<file path="config.mk">
export PLATFORM = asap7
export DESIGN_NAME = axi4_stream_initiator_arbiter
export DESIGN_NICKNAME = d
export VERILOG_FILES = /design/src/rtl/axi4_stream_initiator_arbiter.sv
export SDC_FILE = /design/constraint.sdc
export NUM_CORES = 1
export LEC_CHECK = 0
export BUFFER_PORTS_ARGS = -buffer_cell BUFx2_ASAP7_75t_R
export CAP_MARGIN = 30
export CORE_MARGIN = 3
export CORE_UTILIZATION = 51
export CORNER = TC
export DETAILED_ROUTE_END_ITERATION = 10
export GPL_ROUTABILITY_DRIVEN = 0
export PLACE_DENSITY = 0.88
export SLEW_MARGIN = 20
export SYNTH_ARGS = -nofsm -noshare
export SYNTH_HDL_FRONTEND = slang
export SYNTH_SLANG_ARGS = --single-unit
</file>
<file path="constraint.sdc">
# times in ps, capacitances in fF
create_clock -name clk_axis_i -period 606 [get_ports clk_axis_i]
set_clock_uncertainty 15 [all_clocks]
set_input_delay 121.2 -clock clk_axis_i [delete_from_list [all_inputs] [get_ports clk_axis_i]]
set_output_delay 121.2 -clock clk_axis_i [all_outputs]
set_load 1 [all_outputs]
</file>
<file path="src/rtl/axi4_stream_initiator_arbiter.sv">
// Packet-granular round-robin arbiter that merges NumInitiators AXI4-Stream sources onto one
// registered master port with full tready backpressure.
module axi4_stream_initiator_arbiter #(
  parameter int unsigned NumInitiators = 4,
  parameter int unsigned TDataWidth    = 32,
  parameter int unsigned TIdWidth      = 8,
  parameter int unsigned TDestWidth    = 8
) (
  input  logic                               clk_axis_i,
  input  logic                               rst_axis_i,
  input  logic [NumInitiators-1:0]           s_axis_tvalid_i,
  output logic [NumInitiators-1:0]           s_axis_tready_o,
  input  logic [NumInitiators*TDataWidth-1:0] s_axis_tdata_i,
  input  logic [NumInitiators-1:0]           s_axis_tlast_i,
  input  logic [NumInitiators*TIdWidth-1:0]   s_axis_tid_i,
  input  logic [NumInitiators*TDestWidth-1:0] s_axis_tdest_i,
  output logic                               m_axis_tvalid_o,
  input  logic                               m_axis_tready_i,
  output logic [TDataWidth-1:0]              m_axis_tdata_o,
  output logic                               m_axis_tlast_o,
  output logic [TIdWidth-1:0]                m_axis_tid_o,
  output logic [TDestWidth-1:0]              m_axis_tdest_o,
  output logic [NumInitiators-1:0]           grant_o,
  output logic                               busy_o
);

  localparam int unsigned IdxW = $clog2(NumInitiators);
  localparam logic [NumInitiators-1:0] OneHot0 = NumInitiators'(1);

  typedef enum logic [0:0] {StIdle, StBusy} state_e;

  state_e                   state_q;
  logic [NumInitiators-1:0] grant_q;
  // Holds the granted index while busy and the round-robin pointer while idle.
  logic [IdxW-1:0]          last_q;
  logic                     m_valid_q, m_last_q;
  logic [TDataWidth-1:0]    m_data_q;
  logic [TIdWidth-1:0]      m_id_q;
  logic [TDestWidth-1:0]    m_dest_q;

  logic [IdxW-1:0]          sel_idx, scan_idx;
  logic                     req_found, out_free, beat_acc;
  logic [TDataWidth-1:0]    g_data;
  logic                     g_last;
  logic [TIdWidth-1:0]      g_id;
  logic [TDestWidth-1:0]    g_dest;

  // First requester strictly after last_q, wrapping.
  always_comb begin
    sel_idx   = '0;
    scan_idx  = '0;
    req_found = 1'b0;
    for (int unsigned i = 1; i <= NumInitiators; i++) begin
      scan_idx = IdxW'((32'(last_q) + i) % NumInitiators);
      if (!req_found && s_axis_tvalid_i[scan_idx]) begin
        req_found = 1'b1;
        sel_idx   = scan_idx;
      end
    end
  end

  assign g_data = s_axis_tdata_i[32'(last_q)*TDataWidth +: TDataWidth];
  assign g_last = s_axis_tlast_i[last_q];
  assign g_id   = s_axis_tid_i[32'(last_q)*TIdWidth +: TIdWidth];
  assign g_dest = s_axis_tdest_i[32'(last_q)*TDestWidth +: TDestWidth];

  always_comb begin
    out_free        = !m_valid_q || m_axis_tready_i;
    s_axis_tready_o = (state_q == StBusy && out_free) ? grant_q : '0;
    beat_acc        = |(s_axis_tready_o & s_axis_tvalid_i);
  end

  always_ff @(posedge clk_axis_i or posedge rst_axis_i) begin
    if (rst_axis_i) begin
      state_q   <= StIdle;
      grant_q   <= '0;
      last_q    <= IdxW'(NumInitiators - 1);
      m_valid_q <= 1'b0;
      m_last_q  <= 1'b0;
      m_data_q  <= '0;
      m_id_q    <= '0;
      m_dest_q  <= '0;
    end else begin
      if (out_free) begin
        m_valid_q <= beat_acc;
        if (beat_acc) begin
          m_data_q <= g_data;
          m_last_q <= g_last;
          m_id_q   <= g_id;
          m_dest_q <= g_dest;
        end
      end
      unique case (state_q)
        StIdle: begin
          if (req_found) begin
            grant_q <= OneHot0 << sel_idx;
            last_q  <= sel_idx;
            state_q <= StBusy;
          end
        end
        StBusy: begin
          if (beat_acc && g_last) begin
            grant_q <= '0;
            state_q <= StIdle;
          end
        end
        default: state_q <= StIdle;
      endcase
    end
  end

  assign m_axis_tvalid_o = m_valid_q;
  assign m_axis_tdata_o  = m_data_q;
  assign m_axis_tlast_o  = m_last_q;
  assign m_axis_tid_o    = m_id_q;
  assign m_axis_tdest_o  = m_dest_q;
  assign grant_o         = grant_q;
  assign busy_o          = (state_q == StBusy);

endmodule

</file>
; ---- After elaboration in Yosys (flattened, before gate mapping)
; Index checks and enable logic that the tools add are counted.
; W data, S select, Z words.
[classes]
add_sub_neg = 4
n_mul = 0
div_mod_pow = 0
magnitude_cmp = 5
eq_ne = 2
n_shift = 4
n_mux = 25
n_bitwise = 2
reduce_logical = 14
[ops]
columns = operator, count
row1 = $shiftx A128 B8 Y32, 1
row2 = $shiftx A32 B6 Y8, 2
row3 = $lt A2 B3 Y1 const B, 5
row4 = $mux W4, 3
row5 = $mux W1, 11
row6 = $bmux W1 S2, 5
row7 = $mux W2, 4
row8 = $pmux W4 S2, 1
row9 = $reduce_and A2 Y1, 3
row10 = $logic_and A1 B1 Y1, 5
row11 = $add A2 B1 Y2 const B, 2
row12 = $add A2 B2 Y2 const B, 2
row13 = $and A4 B4 Y4, 1
row14 = $logic_not A1 Y1, 4
row15 = $reduce_or A4 Y1, 1
row16 = $shl A1 B2 Y4 const A, 1
row17 = $ne A2 B1 Y1 const B, 1
row18 = $ne A2 B2 Y1 const B, 1
row19 = $pmux W1 S2, 1
row20 = $logic_or A1 B1 Y1, 1
row21 = $not A1 Y1, 1
[word_totals]
register_bits = 57
latchBits = 0
mem_bits_rw = 0
romBits = 0
in_bits = 203
word_cells = 64
memories = 0

; ---- Longest topological paths before layout
; Gate-level depths: netlist (run 1).
[depth]
ltp_word = 16
mapped_depth = 7
depth_no_buf = 5

; ---- Least setup slack after synthesis (run 1)
; No wires, ideal clock.
[synth_timing]
path_kind = input-to-output
startpoint = in m_axis_tready_i
endpoint = out s_axis_tready_o[0]
t_arrival_ps = 183.7
slack_ps = 286.1
stages = 3
path_cell_list = NOR2x1 > NOR2x1 > AND2x2
[synth_between]
elab_chain_cells = 3
[synth_lines]
columns = item, line
row1 = start: declaration, 18  ; input logic m_axis_tready_i,
row2 = $logic_or A1 B1 Y1, 68  ; out_free = !m_valid_q || m_axis_tready_i;
row3 = $logic_and A1 B1 Y1, 69  ; s_axis_tready_o = (state_q == StBusy && out_free) ? grant_q : '0;
row4 = $mux W4, 69
row5 = end: declaration, 12  ; output logic [NumInitiators-1:0] s_axis_tready_o,
; Every way passes these cells.

; ---- Final worst setup path (run 1)
; Same ends and word-level chain as after synthesis.

==> flow_metrics.py, run 1 <==
metrics = {
    "status": {
        "status": "complete, no violations",
    },
    "flow_run": {
        "drv_cap": 0,
    },
    "placed_design": {
        "port_buffers": 261,
        "hpwlAfterDp_mm": 1.884,
    },
    "setup_path": {
        "cp_slowest_cell": "AND2x2",
        "end_kind": "output pin",
        "cp.arrival_ps": 228,
        "crit_path_max_incr_delay_ps": 31,
        "path_max_fanout": 6,
        "critical_path.cell_chain": "BUFx2 -> NOR2x1 -> NOR2x1 -> AND2x2 -> BUFx2",
        "path_buf_inv": 2,
        "path_class": "input pin to output pin",
        "worst_ep_required_time_ps": 470,
        "worstSetupStartpointType": "input pin",
        "crit_family": "simple AND/OR/NAND/NOR gates",
    },
    "clocking": {
        "h-tree-depth": 3,
        "clkLatencyLatePin_ps": 60,
        "clockBufferDepth": 2,
        "cts_buffers": 9,
        "cts_tree": "done",
        "post_cts_resize_count": 0,
        "cts.sinks": 57,
        "cts_setup_buffers": 0,
        "cts_root_buffer": "BUFx4",
        "cts_hold_buf": 0,
        "clk_pin_slew_ps": 19,
    },
    "drt": {
        "drc": 0,
        "first_iter_violations": 203,
        "route.vias.total": 6192,
        "ant_nets": 0,
        "firstDrtPassIters": 4,
        "wl_m4_um": 515,
        "routed_wl_mm": 2.224,
        "viasPerCell": 6.716,
        "wl_per_cell_um": 2.412,
        "routed-wl-m3_um": 800,
        "drt-m2-wl_um": 605,
    },
    "layout": {
        "most-common-layout-cells": "BUFx2 (264), AO21x1 (151), AND2x2 (103)",
        "syn2layout_area_growth_pct": 37.07,
        "n_antenna_cell": 0,
        "fill_cells": 641,
        "fin_nets": 1042,
        "mostFrequentLayoutCell": "BUFx2",
        "drive_above_1_share": 0.5914,
    },
    "logic_synthesis": {
        "synth_top_cell_area_share": 0.3419,
        "synth_compound_area_frac": 0.3290,
        "synth_comb_area_leader": "compound AO/OA/AOI/OAI gates",
        "synth_fa_ha_area_frac": 0,
        "synth_area_leaders": "DFFASRHQNx1 (34%), AO21x1 (21%), AND2x2 (14%)",
        "ys_seq_elements": 57,
        "synthXorXnorAreaFrac": 0,
        "yosysWarnings": 1,
        "postSynthAreaPerCell_um2": 0.1160,
        "synthDistinctLibCells": 25,
        "syn_inst": 545,
        "yosysTopAreaCell": "DFFASRHQNx1",
        "synth_simple_gate_area_frac": 0.2316,
        "syn-cell-area_um2": 63.20,
        "synth-seq-area-share": 0.3419,
    },
    "floorplan": {
        "core_um2": 119.6,
        "fp.dieW_um": 17.13,
        "die_height_um": 17.13,
        "die_area_um2": 293.5,
        "initial_core_util": 0.5287,
        "rows": 40,
        "io_pins": 262,
    },
    "power_and_ir_drop": {
        "p_per_area_nw_per_um2": 10470,
        "finalPower_mw": 0.9073,
        "ir_drop_mv": 5.843,
        "power_leakage_nw": 66.76,
    },
    "global_route": {
        "track_usage": 0.08744,
        "grt_pass1_vias": 5950,
        "grt_first_pass_wirelength_mm": 3.242,
        "grt_max_degree": 103,
        "overflow": 0,
    },
    "timing": {
        "slew_headroom": 0.3963,
        "hold_viol": 0,
        "tns_ps": 0,
        "slew_viol_final": 0,
        "finalCritPeriodShare": 0.6016,
        "rsz0062_at_grt": "false",
        "setup_violations": 0,
        "layout_min_cycle_time_ps": 364.5,
        "worst_pin_slew_ps": 193.2,
        "fmax_mhz": 2743,
    },
    "min_path": {
        "hold_class": "flop to flop",
    },
}
## logic make-up after synthesis
kind of cell | count (synthesis)
flops | 57
compound gates | 216
buf+inv | 105
simple gates | 166
other cells | 1
## through the flow
step / hold WS, ps / cell area [um2] / utilization / instances / setup slack (ps)
after global placement: 42.21 / 84.18 / 0.7041 / 905 / 212.5
final: 42.95 / 86.63 / 0.7246 / 922 / 241.5
after detailed placement: 43.43 / 84.83 / 0.7095 / 907 / 203.4
after floorplan: 39.91 / 65.65 / - / 601 / 249.4
after global routing: 46.05 / 86.63 / 0.7246 / 922 / 235.7
after CTS: 43.09 / 86.31 / 0.7220 / 921 / 241.3
## flip-flops by register name (all words and copies together), names as in the netlist
signal           flops
busy_o               1
grant_o              4
last_q               2
m_axis_tdata_o      32
m_axis_tdest_o       8
m_axis_tid_o         8
m_axis_tlast_o       1
m_axis_tvalid_o      1
## where the power goes
part	switching [mW]	internal, mW
Clock	0.0354	0.0423
Combinational	0.281	0.340
Sequential	0.0192	0.189
Total	0.336	0.571
## cell type report
type / instances / area, um2 / area share
Tie cell: 57 / 2.493 / 0.02878
Clock buffer: 14 / 1.487 / 0.01717
Timing Repair Buffer: 269 / 20.43 / 0.2358
Inverter: 63 / 2.858 / 0.03299
Tap cell: 80 / 2.333 / 0.02693
Multi-Input combinational cell: 382 / 35.43 / 0.4090
Sequential cell: 57 / 21.61 / 0.2494
## Yosys cell counts (all sizes together)
| cell | count |
|---|---|
| BUF | 42 |
| NAND2 | 4 |
| AO32 | 3 |
| AND3 | 1 |
| OR2 | 51 |
| AO21 | 152 |
| OAI21 | 3 |
| AOI21 | 1 |
| NOR2 | 3 |
| OR4 | 1 |
| AO22 | 2 |
| AND2 | 103 |
| OR3 | 1 |
| AO221 | 1 |
| TIEHI | 1 |
| AND5 | 1 |
| DFFASRHQN | 57 |
| INV | 63 |
| OA211 | 51 |
| OA21 | 3 |
| NAND3 | 1 |
## per-layer routing
| metal | global-route usage | vias up |
|---|---|---|
| M5 | 0.07295 | 4 |
| M2 | 0.1480 | 3094 |
| M4 | 0.09023 | 185 |
| M6 | 0 | 4 |
| M3 | 0.1325 | 559 |
| M1 | - | 2346 |
| M7 | 0 | - |
## worst paths after layout
path,startpoint,end,slack [ps],depth (start not counted)
setup reg to reg,last_q[1],m_axis_tid_o[4],256,7
hold / removal,m_axis_tlast_o,m_axis_tlast_o,43,1
hold reg to reg,m_axis_tlast_o,m_axis_tlast_o,43,1
min in group asynchronous,rst_axis_i,m_axis_tdest_o[7],76,2
max in group asynchronous,rst_axis_i,m_axis_tid_o[4],391,3
setup / recovery,m_axis_tready_i,s_axis_tready_o[0],241,5
Power figures use the tool's default switching activity.
==> run 2: changes to the inputs <==
--- a/config.mk
+++ b/config.mk
@@ -8,11 +8,11 @@
 export BUFFER_PORTS_ARGS = -buffer_cell BUFx2_ASAP7_75t_R
 export CAP_MARGIN = 30
 export CORE_MARGIN = 3
-export CORE_UTILIZATION = 51
+export CORE_UTILIZATION = 43
 export CORNER = TC
 export DETAILED_ROUTE_END_ITERATION = 10
 export GPL_ROUTABILITY_DRIVEN = 0
-export PLACE_DENSITY = 0.88
+export PLACE_DENSITY = 0.79
 export SLEW_MARGIN = 20
 export SYNTH_ARGS = -nofsm -noshare
 export SYNTH_HDL_FRONTEND = slang
==> constraint.sdc (replaced) <==
# times in ps, capacitances in fF
create_clock -name clk_axis_i -period 315 [get_ports clk_axis_i]
set_clock_uncertainty 15 [all_clocks]
set_input_delay 63 -clock clk_axis_i [delete_from_list [all_inputs] [get_ports clk_axis_i]]
set_output_delay 63 -clock clk_axis_i [all_outputs]
set_load 1 [all_outputs]
==> run 2 against run 1 <==
  * The run now ends with negative setup slack unresolved
  * Total power rose by 98%
  * Via count is essentially flat
  * Cell count grew 1.7%
  * Register-to-register slack worse by 270 ps
  * Sequential share of layout area decreased by 0.29 points
  * Non-clock buffer count up 6
==> flow_metrics.py, run 2 (synthesized netlist as in run 1, its figures left out) <==
metrics = {
    "status": {
        "status": "finished with violations",
        "violations": "negative setup slack",
    },
    "global_route": {
        "overflow": 0,
        "grt_first_pass_wirelength_mm": 3.333,
        "track_usage": 0.08286,
        "grt_max_degree": 73,
        "grt_pass1_vias": 5939,
    },
    "drt": {
        "firstDrtPassIters": 4,
        "route.vias.total": 6195,
        "first_iter_violations": 147,
        "routed_wl_mm": 2.316,
        "routed-wl-m3_um": 858,
        "wl_per_cell_um": 2.469,
        "drt-m2-wl_um": 631,
        "ant_nets": 0,
        "viasPerCell": 6.604,
        "drc": 0,
        "wl_m4_um": 467,
    },
    "layout": {
        "drive_above_1_share": 0.5965,
        "fin_nets": 1048,
        "post-route-cell-area_um2": 87.67,
        "n_antenna_cell": 0,
        "most-common-layout-cells": "BUFx2 (262), AO21x1 (151), AND2x2 (103)",
        "mostFrequentLayoutCell": "BUFx2",
        "syn2layout_area_growth_pct": 38.71,
        "fill_cells": 838,
        "fin_cells": 938,
        "multi_input_area_um2": 35.43,
        "largest_reg_flops": 32,
        "utilization": 0.6101,
        "regArea_um2": 21.61,
    },
    "timing": {
        "slew_headroom": 0.4907,
        "setup_violations": 17,
        "layout_min_cycle_time_ps": 324.4,
        "hold_viol": 0,
        "fin_ws_ps": -9.419,
        "rsz0062_at_grt": "false",
        "worst_pin_slew_ps": 163.0,
        "finalCritPeriodShare": 1.030,
        "slew_viol_final": 0,
        "fmax_mhz": 3082,
    },
    "placed_design": {
        "port_buffers": 261,
        "place_ws_ps": 24.87,
        "hpwlAfterDp_mm": 1.902,
        "dp_cells": 922,
        "placed_area_um2": 85.57,
    },
    "setup_path": {
        "end_kind": "flop",
        "cp_slowest_cell": "DFFASRHQNx1",
        "worst_ep_required_time_ps": 356,
        "worstSetupStartpointType": "flop",
        "worst_path_most_repeated_cell": "AO21x1",
        "critical_path.cell_chain": "INVx3 -> BUFx10 -> AO21x1 -> OR2x2 -> OA211x2 -> AO21x1",
        "crit_path_max_incr_delay_ps": 76,
        "path_max_fanout": 72,
        "path_class": "flop to flop",
        "cp.arrival_ps": 365,
    },
    "clocking": {
        "h-tree-depth": 3,
        "cts.sinks": 57,
        "cts_buffers": 9,
        "clk_pin_slew_ps": 19,
        "post_cts_resize_count": 0,
        "cts_root_buffer": "BUFx4",
        "cts_hold_buf": 0,
        "cts_setup_buffers": 0,
        "cts_tree": "done",
        "clockBufferDepth": 2,
        "clkLatencyLatePin_ps": 61,
    },
    "floorplan": {
        "initial_core_util": 0.4398,
        "io_pins": 262,
        "fp.dieW_um": 18.12,
        "die_area_um2": 328.4,
        "rows": 44,
        "core_um2": 143.7,
        "die_height_um": 18.12,
    },
    "min_path": {
        "hold_class": "input pin to async pin",
    },
    "flow_run": {
        "drv_cap": 0,
    },
    "power_and_ir_drop": {
        "p_per_area_nw_per_um2": 20510,
        "power_leakage_nw": 67.85,
        "ir_drop_mv": 6.359,
        "finalPower_mw": 1.798,
    },
}
## run 2: cell count changes in the layout (fill, tap and decap cells not counted), sizes merged
cell,before,now
BUF,283,291
## run 2: final cells by class
class | count | share of cell area
timing repair buffer | 275 | 0.2350
tap | 88 | 0.02927
clock buffer | 16 | 0.02395
multi-input combinational | 382 | 0.4041
tie | 57 | 0.02844
sequential | 57 | 0.2465
inverter | 63 | 0.03276
## run 2: worst paths after layout
path | startpoint | to | slack, ps | cells after the start
max | last_q[1] | m_axis_tdest_o[6] | -9 | 6
min | rst_axis_i | m_axis_tdest_o[5] | 3 | 2
max reg2reg | last_q[1] | m_axis_tdest_o[6] | -9 | 6
min reg2reg | m_axis_tlast_o | m_axis_tlast_o | 42 | 1
max in group asynchronous | rst_axis_i | m_axis_tdata_o[17] | 210 | 3
min in group clk_axis_i | m_axis_tready_i | m_axis_tvalid_o | 18 | 3
## run 2: per-layer routing
layer  GRT usage  up-vias
M7             0        -
M6             0        0
M5       0.07521        2
M4       0.07175      191
M3        0.1332      534
M2        0.1386     3108
M1             -     2360
## run 2: through the flow
step	TNS, ps	hold slack (ps)
after floorplan	0	39.91
after global placement	0	42.22
after detailed placement	0	42.97
after CTS	0	0.3612
after global routing	0	0.9616
final	-99.59	3.196
## run 2: critical path, delay by kind of cell (launching register included)
family,cells,cell delay [ps]
AOI/OAI and AO/OA,3,104
buffers and inverters,2,53
DFF,1,76
and+or+nand+nor,1,23
## run 2: power by group
| part | total [mW] | leakage [nW] | switching, mW | internal [mW] |
|---|---|---|---|---|
| Sequential | 0.402 | 9.62 | 0.0387 | 0.363 |
| Combinational | 1.19 | 55.5 | 0.544 | 0.650 |
| Clock | 0.201 | 2.71 | 0.0789 | 0.123 |
==> run 3: changes to the inputs <==
==> constraint.sdc (replaced) <==
# times in ps, capacitances in fF
create_clock -name clk_axis_i -period 296 [get_ports clk_axis_i]
set_clock_uncertainty 15 [all_clocks]
set_input_delay 59.2 -clock clk_axis_i [delete_from_list [all_inputs] [get_ports clk_axis_i]]
set_output_delay 59.2 -clock clk_axis_i [all_outputs]
set_load 1 [all_outputs]
==> run 3 against run 2 <==
  * The flow now finishes without violations
  * Final area grew 0.68%
  * Sequential share of layout area shrank 0.17 points
  * Critical path depth shrank 2
  * Wire length shrank 1.8%
  * Core utilization grew 0.42 points
  * First-iteration DRC count grew 6.1%
  * Clock power shrank 19%
  * Combinational power grew 9%
  * Largest power group unchanged
==> flow_metrics.py, run 3 (synthesized netlist as in run 1, its figures left out) <==
metrics = {
    "drt": {
        "routed-wl-m3_um": 819,
        "drc": 0,
        "first_iter_violations": 156,
        "route.vias.total": 6175,
        "viasPerCell": 6.527,
        "wl_m4_um": 447,
        "ant_nets": 0,
        "drt-m2-wl_um": 658,
        "firstDrtPassIters": 4,
        "dr.max_layer_used": "M5",
        "wl_per_cell_um": 2.405,
        "routed_wl_mm": 2.275,
    },
    "floorplan": {
        "core_um2": 143.7,
        "die_height_um": 18.12,
        "die_area_um2": 328.4,
        "fp.dieW_um": 18.12,
        "rows": 44,
        "initial_core_util": 0.4398,
        "io_pins": 262,
    },
    "timing": {
        "slew_viol_final": 0,
        "hold_viol": 0,
        "slew_headroom": 0.7491,
        "finalCritPeriodShare": 0.9727,
        "fin_ws_ps": 8.072,
        "tns_ps": 0,
        "rsz0062_at_grt": "true",
        "layout_min_cycle_time_ps": 287.9,
        "setup_violations": 0,
        "worst_pin_slew_ps": 80.28,
        "fmax_mhz": 3473,
    },
    "power_and_ir_drop": {
        "p_per_area_nw_per_um2": 21450,
        "power_leakage_nw": 68.86,
        "clockPowerShare": 0.086,
        "ir_drop_mv": 7.398,
        "combPwrFrac": 0.689,
        "switching_share": 0.3691,
        "p_switching_mw": 0.6988,
        "cellInternalPower_mw": 1.194,
        "seqPwrFrac": 0.225,
        "finalPower_mw": 1.893,
    },
    "flow_run": {
        "drv_cap": 0,
    },
    "global_route": {
        "grt_max_degree": 39,
        "overflow": 0,
        "grt_first_pass_wirelength_mm": 3.313,
        "grt_pass1_vias": 5837,
        "track_usage": 0.08209,
    },
    "clocking": {
        "cts_buffers": 9,
        "cts.sinks": 57,
        "clk_pin_slew_ps": 20,
        "clockBufferDepth": 2,
        "cts_tree": "done",
        "h-tree-depth": 3,
        "clkLatencyLatePin_ps": 61,
        "cts_root_buffer": "BUFx4",
    },
    "layout": {
        "fill_cells": 910,
        "syn2layout_area_growth_pct": 39.65,
        "fin_nets": 1058,
        "largest_reg_flops": 32,
        "post-route-cell-area_um2": 88.27,
        "drive_above_1_share": 0.6014,
        "most-common-layout-cells": "BUFx2 (261), AO21x1 (151), AND2x2 (103)",
        "n_antenna_cell": 0,
        "multi_input_area_um2": 35.49,
        "utilization": 0.6142,
        "regArea_um2": 21.61,
        "mostFrequentLayoutCell": "BUFx2",
    },
    "setup_path": {
        "reg2reg_from": "m_axis_tvalid_o",
        "path_class": "flop to output pin",
        "worstSetupStartpointType": "flop",
        "end_kind": "output pin",
        "rr_endpoint": "m_axis_tid_o[3]",
        "worst_ep_required_time_ps": 222,
        "cp.arrival_ps": 214,
        "crit_path_start": "m_axis_tvalid_o",
        "reg2reg_slack_ps": 16,
        "rr_worst_depth": 7,
        "path_max_fanout": 6,
    },
    "placed_design": {
        "port_buffers": 261,
        "hpwlAfterDp_mm": 1.915,
        "placed_area_um2": 86.42,
        "place_ws_ps": 23.42,
    },
    "status": {
        "status": "complete, no violations",
    },
    "min_path": {
        "hold_class": "input pin to async pin",
    },
}
==> run 3: power by group through the flow <==
| stage | Sequential (mW) | Combinational [mW] | Clock, mW |
|---|---|---|---|
| floorplan | 0.430 | 1.03 | 0 |
| global placement | 0.430 | 1.30 | 0 |
| detailed placement | 0.432 | 1.31 | 0 |
| CTS | 0.427 | 1.31 | 0.165 |
| global route | 0.431 | 1.38 | 0.174 |
| finish | 0.426 | 1.30 | 0.162 |
==> run 3: stage by stage <==
| step | std cells | hold slack [ps] |
|---|---|---|
| after detailed placement | 929 | 42.52 |
| final | 946 | 14.01 |
| after floorplan | 601 | 39.91 |
| after CTS | 944 | 13.49 |
| after global placement | 929 | 42.49 |
| after global routing | 946 | 14.22 |
==> run 3: final cells by class <==
type | count | area share
clock buffers | 14 | 0.01685
inverters | 63 | 0.03254
multi-input cells | 382 | 0.4020
flip-flops and latches | 57 | 0.2448
well taps | 88 | 0.02907
tie cells | 57 | 0.02825
repair buffers | 285 | 0.2464
==> run 3: what timing repair did <==
item                                   in CTS  in global routing
hold buffers                                1                  0
setup endpoints to repair                   4                  4
setup buffers                               1                  2
gates resized for setup                     1                  4
pin swaps                                   1                  5
endpoints found under the hold margin      13                  0
==> run 3: critical path, stage by stage (launching register included) <==
cell and delay, ps:
DFFASRHQNx1 65, NOR2x1 25, NOR2x2 19, AND2x2 26, BUFx3 18
==> run 3: layer usage <==
metal,GRT usage,vias up
M4,0.06792,175
M6,0,0
M1,-,2378
M5,0.07251,0
M7,0,-
M2,0.1466,3119
M3,0.1278,503
==> run 3: worst max-delay path by stage <==
stage,endpoint,slack [ps],depth (start not counted)
after floorplan,last_q[0],1,1
after global placement,m_axis_tdata_o[4],25,6
after detailed placement,m_axis_tid_o[3],23,6
after CTS,s_axis_tready_o[1],0.7,4
after global routing,s_axis_tready_o[1],-3,4
final,s_axis_tready_o[1],8,4
